==> src/rtl/cordic_pkg.sv <==
// Shared CORDIC constants, arctangent table and vectoring FSM states.
// Q2.14 fixed point throughout.
package cordic_pkg;

  localparam int CORDIC_NTAB = 16;

  localparam logic [15:0] ATAN_TABLE [0:15] = '{
    16'h3243, 16'h1DAC, 16'h0FAD, 16'h07F5,
    16'h03FE, 16'h01FF, 16'h00FF, 16'h007F,
    16'h003F, 16'h001F, 16'h000F, 16'h0007,
    16'h0003, 16'h0001, 16'h0000, 16'h0000
  };

  localparam logic signed [15:0] CORDIC_1K = 16'sh26DD;
  localparam logic [15:0] HALF_PI = 16'h6487;
  localparam logic [15:0] PI = 16'hC90F;

  typedef enum logic [1:0] {
    ST_IDLE,
    ST_ITER,
    ST_SCALE,
    ST_DONE
  } cordic_atan2_state_t;

endpackage

==> src/rtl/cordic_vec_step.sv <==
// One vectoring micro-rotation: drives y toward zero.
// Purely combinational, reused every iteration.
module cordic_vec_step (
  input  logic signed [17:0] x,
  input  logic signed [17:0] y,
  input  logic signed [31:0] z,
  input  logic        [3:0]  i,
  input  logic        [15:0] t,
  output logic signed [17:0] x_nx,
  output logic signed [17:0] y_nx,
  output logic signed [31:0] z_nx
);

  logic signed [17:0] xs;
  logic signed [17:0] ys;
  logic signed [31:0] tz;

  assign xs = x >>> i;
  assign ys = y >>> i;
  assign tz = {16'd0, t};

  always_comb begin
    x_nx = x;
    y_nx = y;
    z_nx = z;
    if (!y[17]) begin
      x_nx = x + ys;
      y_nx = y - xs;
      z_nx = z + tz;
    end else begin
      x_nx = x - ys;
      y_nx = y + xs;
      z_nx = z - tz;
    end
  end

endmodule

==> src/rtl/cordic_atan2.sv <==
// Iterative vectoring CORDIC: (x, y) -> atan2 angle and
// gain-corrected magnitude, one vector at a time.
module cordic_atan2
  import cordic_pkg::*;
#(
  parameter int NITER = 16
) (
  input  logic        clock,
  input  logic        reset,
  input  logic [15:0] x_in,
  input  logic [15:0] y_in,
  input  logic        in_valid,
  output logic        in_ready,
  output logic [31:0] angle_out,
  output logic [15:0] mag_out,
  output logic        out_valid,
  input  logic        out_ready
);

  localparam logic signed [31:0] PI_S = {16'd0, PI};
  localparam logic signed [31:0] HP_S = {16'd0, HALF_PI};

  cordic_atan2_state_t state_q, state_d;

  logic signed [17:0] x_q, y_q;
  logic signed [31:0] z_q;
  logic        [3:0]  i_q;
  logic               zero_q;

  logic signed [17:0] x_nx, y_nx;
  logic signed [31:0] z_nx;
  logic signed [17:0] xs, ys;
  logic signed [33:0] prod;
  logic signed [31:0] z_sat;
  logic               accept;
  logic               last_iter;
  logic               unused_prod;

  assign in_ready  = (state_q == ST_IDLE);
  assign accept    = in_valid & in_ready;
  assign last_iter = (i_q == 4'(NITER - 1));

  assign xs = {{2{x_in[15]}}, x_in};
  assign ys = {{2{y_in[15]}}, y_in};

  cordic_vec_step u_step (
    .x    (x_q),
    .y    (y_q),
    .z    (z_q),
    .i    (i_q),
    .t    (ATAN_TABLE[i_q]),
    .x_nx (x_nx),
    .y_nx (y_nx),
    .z_nx (z_nx)
  );

  assign prod = $signed({{16{x_q[17]}}, x_q})
              * $signed({{18{CORDIC_1K[15]}}, CORDIC_1K});
  assign unused_prod = ^{prod[33:30], prod[13:0]};

  // Residual overshoot near +/-PI must not wrap the angle
  always_comb begin
    z_sat = z_q;
    if (z_q > PI_S)
      z_sat = PI_S;
    else if (z_q < -PI_S)
      z_sat = -PI_S;
  end

  always_comb begin
    state_d = state_q;
    unique case (state_q)
      ST_IDLE:  if (accept) state_d = ST_ITER;
      ST_ITER:  if (last_iter) state_d = ST_SCALE;
      ST_SCALE: state_d = ST_DONE;
      ST_DONE:  if (out_ready) state_d = ST_IDLE;
      default:  state_d = ST_IDLE;
    endcase
  end

  always_ff @(posedge clock or negedge reset) begin
    if (!reset) begin
      state_q   <= ST_IDLE;
      x_q       <= '0;
      y_q       <= '0;
      z_q       <= '0;
      i_q       <= '0;
      zero_q    <= 1'b0;
      angle_out <= '0;
      mag_out   <= '0;
      out_valid <= 1'b0;
    end else begin
      state_q <= state_d;
      unique case (state_q)
        ST_IDLE: begin
          if (accept) begin
            i_q    <= '0;
            zero_q <= (x_in == 16'd0) && (y_in == 16'd0);
            if (!x_in[15]) begin
              x_q <= xs;
              y_q <= ys;
              z_q <= '0;
            end else if (!y_in[15]) begin
              x_q <= ys;
              y_q <= -xs;
              z_q <= HP_S;
            end else begin
              x_q <= -ys;
              y_q <= xs;
              z_q <= -HP_S;
            end
          end
        end
        ST_ITER: begin
          x_q <= x_nx;
          y_q <= y_nx;
          z_q <= z_nx;
          i_q <= i_q + 4'd1;
        end
        ST_SCALE: begin
          angle_out <= zero_q ? 32'd0 : z_sat;
          mag_out   <= zero_q ? 16'd0 : prod[29:14];
          out_valid <= 1'b1;
        end
        ST_DONE: begin
          if (out_ready) out_valid <= 1'b0;
        end
        default: ;
      endcase
    end
  end

endmodule

==> config.mk <==
export PLATFORM = asap7
export DESIGN_NAME = cordic_atan2
export DESIGN_NICKNAME = d
export VERILOG_FILES = /design/src/rtl/cordic_pkg.sv /design/src/rtl/cordic_vec_step.sv /design/src/rtl/cordic_atan2.sv
export SDC_FILE = /design/constraint.sdc
export NUM_CORES = 1
export LEC_CHECK = 0
export BUFFER_PORTS_ARGS = -buffer_cell BUFx2_ASAP7_75t_R
export CAP_MARGIN = 20
export CORE_MARGIN = 0.5
export CORE_UTILIZATION = 30
export CORNER = BC
export DETAILED_ROUTE_END_ITERATION = 10
export GPL_TIMING_DRIVEN = 0
export PLACE_DENSITY = 0.57
export SYNTH_ARGS = -nofsm -noshare
export SYNTH_HDL_FRONTEND = slang
export SYNTH_HIERARCHICAL = 1
export SYNTH_MINIMUM_KEEP_SIZE = 0
export SYNTH_SLANG_ARGS = --single-unit
export TNS_END_PERCENT = 20
==> constraint.sdc <==
# times in ps, capacitances in fF
create_clock -name clock -period 710 [get_ports clock]
set_input_delay 35.5 -clock clock [delete_from_list [all_inputs] [get_ports clock]]
set_output_delay 35.5 -clock clock [all_outputs]
set_load 1 [all_outputs]
==> results.txt, run 1 <==
Area used by multi-input combinational logic = 228 um2
CTS tree = built
Post-synth top area cell = DFFASRHQNx1
Slowest CP cell = DFFASRHQNx1
Fin. max-slew vios = 0
Synthesized cell area = 299 um2
CORE AREA = 986 um2
Post-synth top cells = 341 x INVx1, 229 x AO21x1, 193 x XNOR2x2
Tot GR Track Use = 0.0897
Post-CTS Setup Repair Bufs = 0
Internal reg-to-reg setup slack = 80 ps
Tmin final = 630 ps
Post-synth top area share = 0.138
Reg area = 41.3 um2
M4 wire length = 696 um
Max-Cap Viols = 0
Most area-consuming cells after synthesis = DFFASRHQNx1 14%, XNOR2x2 10%, FAx1 7.0%, AO21x1 6.7%, XOR2x2 5.6%
Reg2Reg Depth = 23
Crit path kind = reg2reg
Post-DRT Antenna Nets = 0
Top-count cell post-synth = INVx1
CTS buffer count = 9
Critical Path Sink Type = flip-flop
DR WL M3 = 3.88 mm
Fmax = 1590 MHz
Final TNS setup = 0 ps
CTS sink cnt = 109
Routability congestion estimate = 0.621
ANT cells = 0
Nets@finish = 2908
Die height = 32.6 um
Max_slew headroom = 0.647
Layout area overhead = 7.65%
Post-synthesis cell type count = 56
Die width = 32.6 um
Worst skew pair latency = 48 ps
Max incr delay on CP = 41 ps
Via density = 7.67
CTS Buffer Depth = 2
M2 WL = 3.23 mm
Share of post-route cells with drive strength above 1 = 0.404
Post-CTS Resized = 0
Drc violations = 0
# H-tree levels = 3
Via count = 23487
Arrival time worst endpoint = 663 ps
Global route total overflow = 0
Clock skew = 5.56 ps
Register bit total from synthesis = 109
First-pass GRT wire length = 12.0 mm
Vias in the first global route = 20781
Fill count = 4945
Crit-path max FO = 10
1st-iter DRT viols = 599
CP top delay family = buffers and inverters
Status = finished, final reports clean
Critical Path Stages = 23
IO Pins = 86
CP cell instances = INVx1 -> BUFx2 -> BUFx2 -> BUFx2 -> BUFx2 -> BUFx2 -> BUFx2 -> OR2x2 -> XNOR2x2 -> FAx1 -> INVx1 -> OA211x2 -> OR5x1 -> AO211x2 -> OA221x2 -> AO32x1 -> MAJx2 -> MAJx2 -> AOI211x1 -> XNOR2x2 -> AO21x1 -> OA21x2 -> AO21x1
Setup violators final = 0
Hold buffers post-CTS = 1
Port buffer count = 82
Critical Path Source = y_q[17]
Final Hold Viols = 0
FF-to-FF End = x_q[12]
RSZ-0062 raised after global routing = no
Seq/Total Area, Yosys = 0.138
Full die area = 1060 um2
Row count = 116
Crit path launch type = flip-flop
Worst EP required = 743 ps
DRT Wirelength = 8.04 mm
TritonRoute pass-1 iters = 4
Critical Path Sink = x_q[12]
Critical path's most frequent cell = BUFx2
Clock root cell = BUFx8
WL/cell = 2.62 um
Clock-pin slew on the worst setup and hold paths = 18 ps
Reg2Reg Launch Point = y_q[17]
Post-Synthesis Cells = 2559
HP Class = in2async
Pin count of the biggest net entering global routing = 51
Initial core utilization = 0.303
Top_reg_cell synth = DFFASRHQNx1
HPWL after DPL = 6.66 mm
Crit path buffers/inverters = 8
Ys async rst share = 1.00
Mean Syn Cell Area = 0.117 um2
Actual slew at the worst max-slew pin = 113 ps
Synthesis Warnings = 33
Final worst path period share = 0.887
## worst reg2reg max path: stages, from the launching register on
cell,delay [ps]
DFFASRHQNx1,41
INVx1,9
BUFx2,23
BUFx2,34
BUFx2,34
BUFx2,42
BUFx2,38
BUFx2,36
OR2x2,24
XNOR2x2,27
FAx1,21
INVx1,21
OA211x2,27
OR5x1,37
AO211x2,20
OA221x2,17
AO32x1,28
MAJx2,23
MAJx2,23
AOI211x1,22
XNOR2x2,26
AO21x1,14
OA21x2,16
AO21x1,11
## sequential cells by signal, indices dropped and copies added (netlist names)
signal,flops
z_q,32
x_q,18
y_q,18
angle_out,17
mag_out,16
i_q,4
state_q,2
out_valid,1
zero_q,1
## cells by family after synthesis
family,Yosys count,synth area share
buf+inv,519,0.0975
compound gates,714,0.272
flops,109,0.138
other cells,2,0.000293
xor+xnor,311,0.168
fa+ha+maj,165,0.0976
simple gates,739,0.226
## layer usage
layer | track usage | up-vias | share of wire
M1 | - | 8722 | -
M2 | 0.221 | 13355 | 0.40
M3 | 0.179 | 1286 | 0.48
M4 | 0.0159 | 122 | 0.087
M5 | 0.0198 | 2 | 0.029
M6 | 0 | 0 | 0
M7 | 0 | - | 0
## placed cells by master, fill, tap and decap left out, drive strengths merged, types with 26 or more instances in the layout
cell	netlist	final
TIEHI	1	109
OAI21	75	75
OR2	82	82
BUF	173	268
XOR2	107	107
OA21	112	112
NAND2	140	140
AND4	31	31
AO21	231	231
AOI22	35	35
OR3	89	89
NOR2	90	90
OA211	93	93
MAJ	62	62
AND3	98	98
XNOR2	204	204
DFFASRHQN	109	109
INV	346	349
AND2	149	149
FA	103	103
AO32	26	26
AOI21	40	40
## how the worst min path moves through the flow
stage,endpoint,cells past startpoint,startpoint
after floorplan,angle_out[0],0,reset
after global placement,y_q[0],1,y_q[0]
after detailed placement,y_q[0],1,y_q[0]
after CTS,mag_out[14],2,reset
after global routing,angle_out[10],2,reset
final,angle_out[10],2,reset
## layout make-up
type | instances | share of cell area
Buffer | 173 | 0.0433
Clock buffer | 10 | 0.00544
Clock inverter | 5 | 0.00290
Inverter | 346 | 0.0473
Multi-Input combinational cell | 1929 | 0.710
Sequential cell | 109 | 0.129
Tap cell | 291 | 0.0264
Tie cell | 116 | 0.0158
Timing Repair Buffer | 85 | 0.0209
## per-stage QoR
stage | utilization | cells | area [um2] | hold WS, ps | worst slack, ps
global route | 0.326 | 3064 | 322 | 1.65 | 57.2
floorplan | - | 2673 | 304 | 18.6 | 133
global placement | 0.323 | 3046 | 318 | 38.6 | 79.4
CTS | 0.326 | 3064 | 322 | 5.71 | 77.0
detailed placement | 0.323 | 3048 | 319 | 38.7 | 84.2
finish | 0.326 | 3064 | 322 | 2.93 | 80.4
Power of run 1 is not shown: default switching activity piles up to over one toggle a cycle in this logic, so the estimate is an artifact.
==> inputs of run 2 (changes only) <==
PLACE_DENSITY = default   (was 0.57)
clock period = 510 ps   (was 710 ps; I/O delays follow)
==> results.txt, run 2 (synthesis gave the netlist of run 1 again) <==
Via density = 7.59
Initial core utilization = 0.303
CTS buffer count = 9
HPWL after DPL = 6.58 mm
Fmax = 1830 MHz
Port buffer count = 82
CTS sink cnt = 109
Final Hold Viols = 0
# H-tree levels = 3
Final TNS setup = -306 ps
Full die area = 1060 um2
Pin count of the biggest net entering global routing = 50
Die width = 32.6 um
Crit-path max FO = 8
Drc violations = 0
Vias in the first global route = 20961
Actual slew at the worst max-slew pin = 112 ps
Failing checks = negative setup slack
Fin. max-slew vios = 0
Layout area overhead = 13.3%
Crit path launch type = flip-flop
FF-to-FF End = mag_out[15]
1st-iter DRT viols = 541
Reg2Reg Launch Point = x_q[14]
DRT Wirelength = 8.17 mm
Clock root cell = BUFx8
Status = complete, but fails checks
WL/cell = 2.56 um
Dpl cells = 3048
Crit path kind = reg2reg
TritonRoute pass-1 iters = 4
Worst skew pair latency = 48 ps
Via count = 24215
Nets@finish = 3033
Clock-pin slew on the worst setup and hold paths = 17 ps
Pre-CTS setup slack = -86.6 ps
Cell Count, Final, Fillers Out = 3190
CORE AREA = 986 um2
Row count = 116
HP Class = in2async
Fill count = 4857
Max-Cap Viols = 0
CTS Buffer Depth = 2
Most frequent cells in the layout = 319 x INVx1, 224 x AO21x1, 193 x XNOR2x2
Tot GR Track Use = 0.0905
Share of post-route cells with drive strength above 1 = 0.447
Clock skew = 5.20 ps
Global route total overflow = 0
Die height = 32.6 um
Internal reg-to-reg setup slack = -38 ps
Reg2Reg Depth = 25
IO Pins = 86
Tmin final = 548 ps
Worst EP required = 544 ps
CTS tree = built
Arrival time worst endpoint = 581 ps
ANT cells = 0
Final worst path period share = 1.07
Largest register by flop count = z_q
Critical Path Sink Type = flip-flop
Post-DRT Antenna Nets = 0
Setup WS post-layout = -37.7 ps
Largest registers = z_q: 32 flops, x_q: 18 flops, y_q: 18 flops
First-pass GRT wire length = 12.1 mm
Max_slew headroom = 0.650
Number of flip-flops in the largest register = 32
Routability congestion estimate = 0.620
Finished Cell Area = 339 um2
RSZ-0062 raised after global routing = yes
Placed cell areas = 320 um2
Setup violators final = 29
Commonest non-fill, non-tap cell in the layout = INVx1
==> run 2: area by class of cell <==
| type | instances | area (um2) | share of cell area |
|---|---|---|---|
| multi-input cells | 1929 | 229 | 0.677 |
| flip-flops and latches | 109 | 41.3 | 0.122 |
| repair buffers | 210 | 18.1 | 0.0534 |
| plain buffers | 173 | 17.5 | 0.0516 |
| inverters | 346 | 15.8 | 0.0467 |
| well taps | 291 | 8.49 | 0.0251 |
| tie cells | 116 | 5.07 | 0.0150 |
| clock buffers | 10 | 1.75 | 0.00517 |
| clock inverters | 6 | 1.24 | 0.00366 |
==> run 2: what timing repair did <==
item,in CTS,in global routing
hold buffers,2,0
resized for setup,97,27
endpoints found under the setup margin,46,42
hold endpoints to repair,14,0
setup buffers,81,41
pin swaps,75,68
cloned,2,0
==> run 2: through the flow <==
step	utilization	hold slack [ps]
floorplan	-	8.60
global placement	0.324	38.6
detailed placement	0.325	29.1
CTS	0.339	0.435
global route	0.343	1.70
finish	0.343	4.89
==> run 2: worst max-delay path by stage <==
| stage | depth (start not counted) | endpoint | slack [ps] | start |
|---|---|---|---|---|
| floorplan | 22 | mag_out[15] | -48 | x_q[14] |
| global placement | 22 | mag_out[15] | -85 | x_q[14] |
| detailed placement | 22 | mag_out[15] | -87 | x_q[14] |
| CTS | 24 | mag_out[15] | -40 | x_q[14] |
| global route | 22 | mag_out[15] | -54 | x_q[14] |
| finish | 25 | mag_out[15] | -38 | x_q[14] |
==> run 2: critical path, stage by stage, from the launching register on <==
cell	delay, ps
DFFASRHQNx1	59
BUFx6f	24
NOR2x2	11
BUFx3	14
BUFx3	11
BUFx3	13
AND2x2	17
FAx1	29
INVx1	12
FAx1	30
INVx1	14
FAx1	31
INVx1	13
FAx1	38
BUFx3	19
XOR2x2	28
NAND2x1	7
OA21x2	18
MAJx2	19
MAJx2	18
OA21x2	17
AO21x1	16
AO22x2	19
MAJx2	20
XNOR2x2	20
AO22x2	15
==> run 2: layer usage <==
layer  routed length [um]  global-route usage  part of all wire  vias up
M3                   3920               0.179              0.48     1406
M2                   3200               0.223              0.39    13710
M4                    841              0.0209              0.10      132
M1                      -                   -                 -     8967
M6                      0                   0                 0        0
M5                    210              0.0167             0.026        0
M7                      0                   0                 0        -
Power of run 2 is left out for the same reason.
==> inputs of run 3 (changes only) <==
clock period = 480 ps   (was 510 ps; I/O delays follow)
==> results.txt, run 3 (synthesis gave the netlist of run 1 again) <==
Port buffer count = 82
Largest register by flop count = z_q
Final worst path period share = 1.14
Worst EP required = 515 ps
Clock-pin slew on the worst setup and hold paths = 20 ps
Die height = 32.6 um
Tot GR Track Use = 0.0940
Via count = 24768
Fill count = 4851
CTS Buffer Depth = 2
Status = complete, but fails checks
Fin Hold WS = 4.53 ps
Pre-CTS setup slack = -119 ps
Initial core utilization = 0.303
IO Pins = 86
First-pass GRT wire length = 12.5 mm
Routability congestion estimate = 0.630
Final Hold Viols = 0
Core Util, Final = 0.351
Max incr delay on CP = 44 ps
WL/cell = 2.62 um
Setup violators final = 42
DRT Wirelength = 8.50 mm
Max-Cap Viols = 0
Critical path's most frequent cell = FAx1
Share of post-route cells with drive strength above 1 = 0.459
CP top delay family = adder cells
Finished Cell Area = 346 um2
# H-tree levels = 3
Crit path buffers/inverters = 6
Nets@finish = 3083
Layout area overhead = 15.9%
CP cell instances = BUFx6f -> BUFx12f -> AO21x1 -> AND2x2 -> XOR2x2 -> FAx1 -> INVx1 -> FAx1 -> INVx1 -> FAx1 -> INVx1 -> FAx1 -> BUFx3 -> XOR2x2 -> NAND2x1 -> OA21x2 -> MAJx2 -> MAJx2 -> OA21x2 -> AO21x1 -> AO22x2 -> MAJx2 -> XNOR2x2 -> AO22x1
Tmin final = 548 ps
Slowest CP cell = DFFASRHQNx1
Row count = 116
Placed cell areas = 322 um2
Vias in the first global route = 21551
Drc violations = 0
CTS sink cnt = 109
Setup WS post-layout = -68.3 ps
Worst skew pair latency = 49 ps
Number of flip-flops in the largest register = 32
Commonest non-fill, non-tap cell in the layout = INVx1
Pin count of the biggest net entering global routing = 49
Fmax = 1820 MHz
Most frequent cells in the layout = 315 x INVx1, 224 x AO21x1, 193 x XNOR2x2
Full die area = 1060 um2
TritonRoute pass-1 iters = 7
Via density = 7.64
Post-DRT Antenna Nets = 0
CTS tree = built
Reg2Reg Depth = 24
Actual slew at the worst max-slew pin = 120 ps
Hold depth = 4
Critical Path Stages = 24
Clock skew = 4.94 ps
HP Class = in2reg
CTS buffer count = 9
Clock root cell = BUFx8
HPWL after DPL = 6.75 mm
Crit path kind = reg2reg
Crit path launch type = flip-flop
Critical Path Sink Type = flip-flop
Failing checks = negative setup slack
CORE AREA = 986 um2
ANT cells = 0
Fin. max-slew vios = 0
Die width = 32.6 um
Crit-path max FO = 10
1st-iter DRT viols = 680
Max_slew headroom = 0.624
Largest registers = z_q: 32 flops, x_q: 18 flops, y_q: 18 flops
RSZ-0062 raised after global routing = yes
Global route total overflow = 0
Arrival time worst endpoint = 583 ps
-- run 3: cell type report --
cell class	instances	area, um2	area share
Sequential cell	109	41.3	0.119
Clock buffer	9	1.57	0.00455
Tap cell	291	8.49	0.0245
Multi-Input combinational cell	1929	230	0.664
Clock inverter	7	2.42	0.00699
Buffer	172	18.7	0.0540
Tie cell	116	5.07	0.0147
Timing Repair Buffer	261	22.8	0.0659
Inverter	346	15.9	0.0460
-- run 3: per-stage QoR --
step / std cells / setup TNS [ps]
finish: 3240 / -1315
global route: 3240 / -1947
CTS: 3159 / -1537
detailed placement: 3048 / -2476
global placement: 3046 / -2433
floorplan: 2673 / -658
-- run 3: what timing repair did --
action | CTS | global route
hold endpoints to repair | 17 | 0
resized for setup | 65 | 65
setup buffers | 90 | 80
pin swaps | 92 | 103
gates cloned | 1 | 2
hold buffers | 4 | 0
setup endpoints to repair | 51 | 51
-- run 3: metal layers --
metal	vias to the layer above	wire length (um)	track usage
M4	143	815	0.0239
M6	0	0	0
M5	2	170	0.0135
M1	9066	-	-
M7	-	0	0
M3	1485	4240	0.194
M2	14072	3270	0.224
-- run 3: final timing paths --
path                         startpoint             to  slack [ps]
max in group asynchronous         reset        y_q[10]         390
max reg2reg                     x_q[12]    mag_out[15]         -68
min reg2reg                angle_out[0]   angle_out[0]          39
min                            y_in[14]         zero_q           5
max                             x_q[12]    mag_out[15]         -68
min in group asynchronous         reset  angle_out[30]           9
-- run 3: worst register-to-register path: cells and delay by family, from the launching register on --
family | cells | stage delay [ps]
AO/OA/AOI/OAI | 6 | 104
XOR/XNOR | 3 | 74
adder cells (fa/ha/maj) | 7 | 193
AND/OR/NAND/NOR | 2 | 24
buffers and inverters | 6 | 96
flip-flops | 1 | 44
Power of run 3 is left out for the same reason.
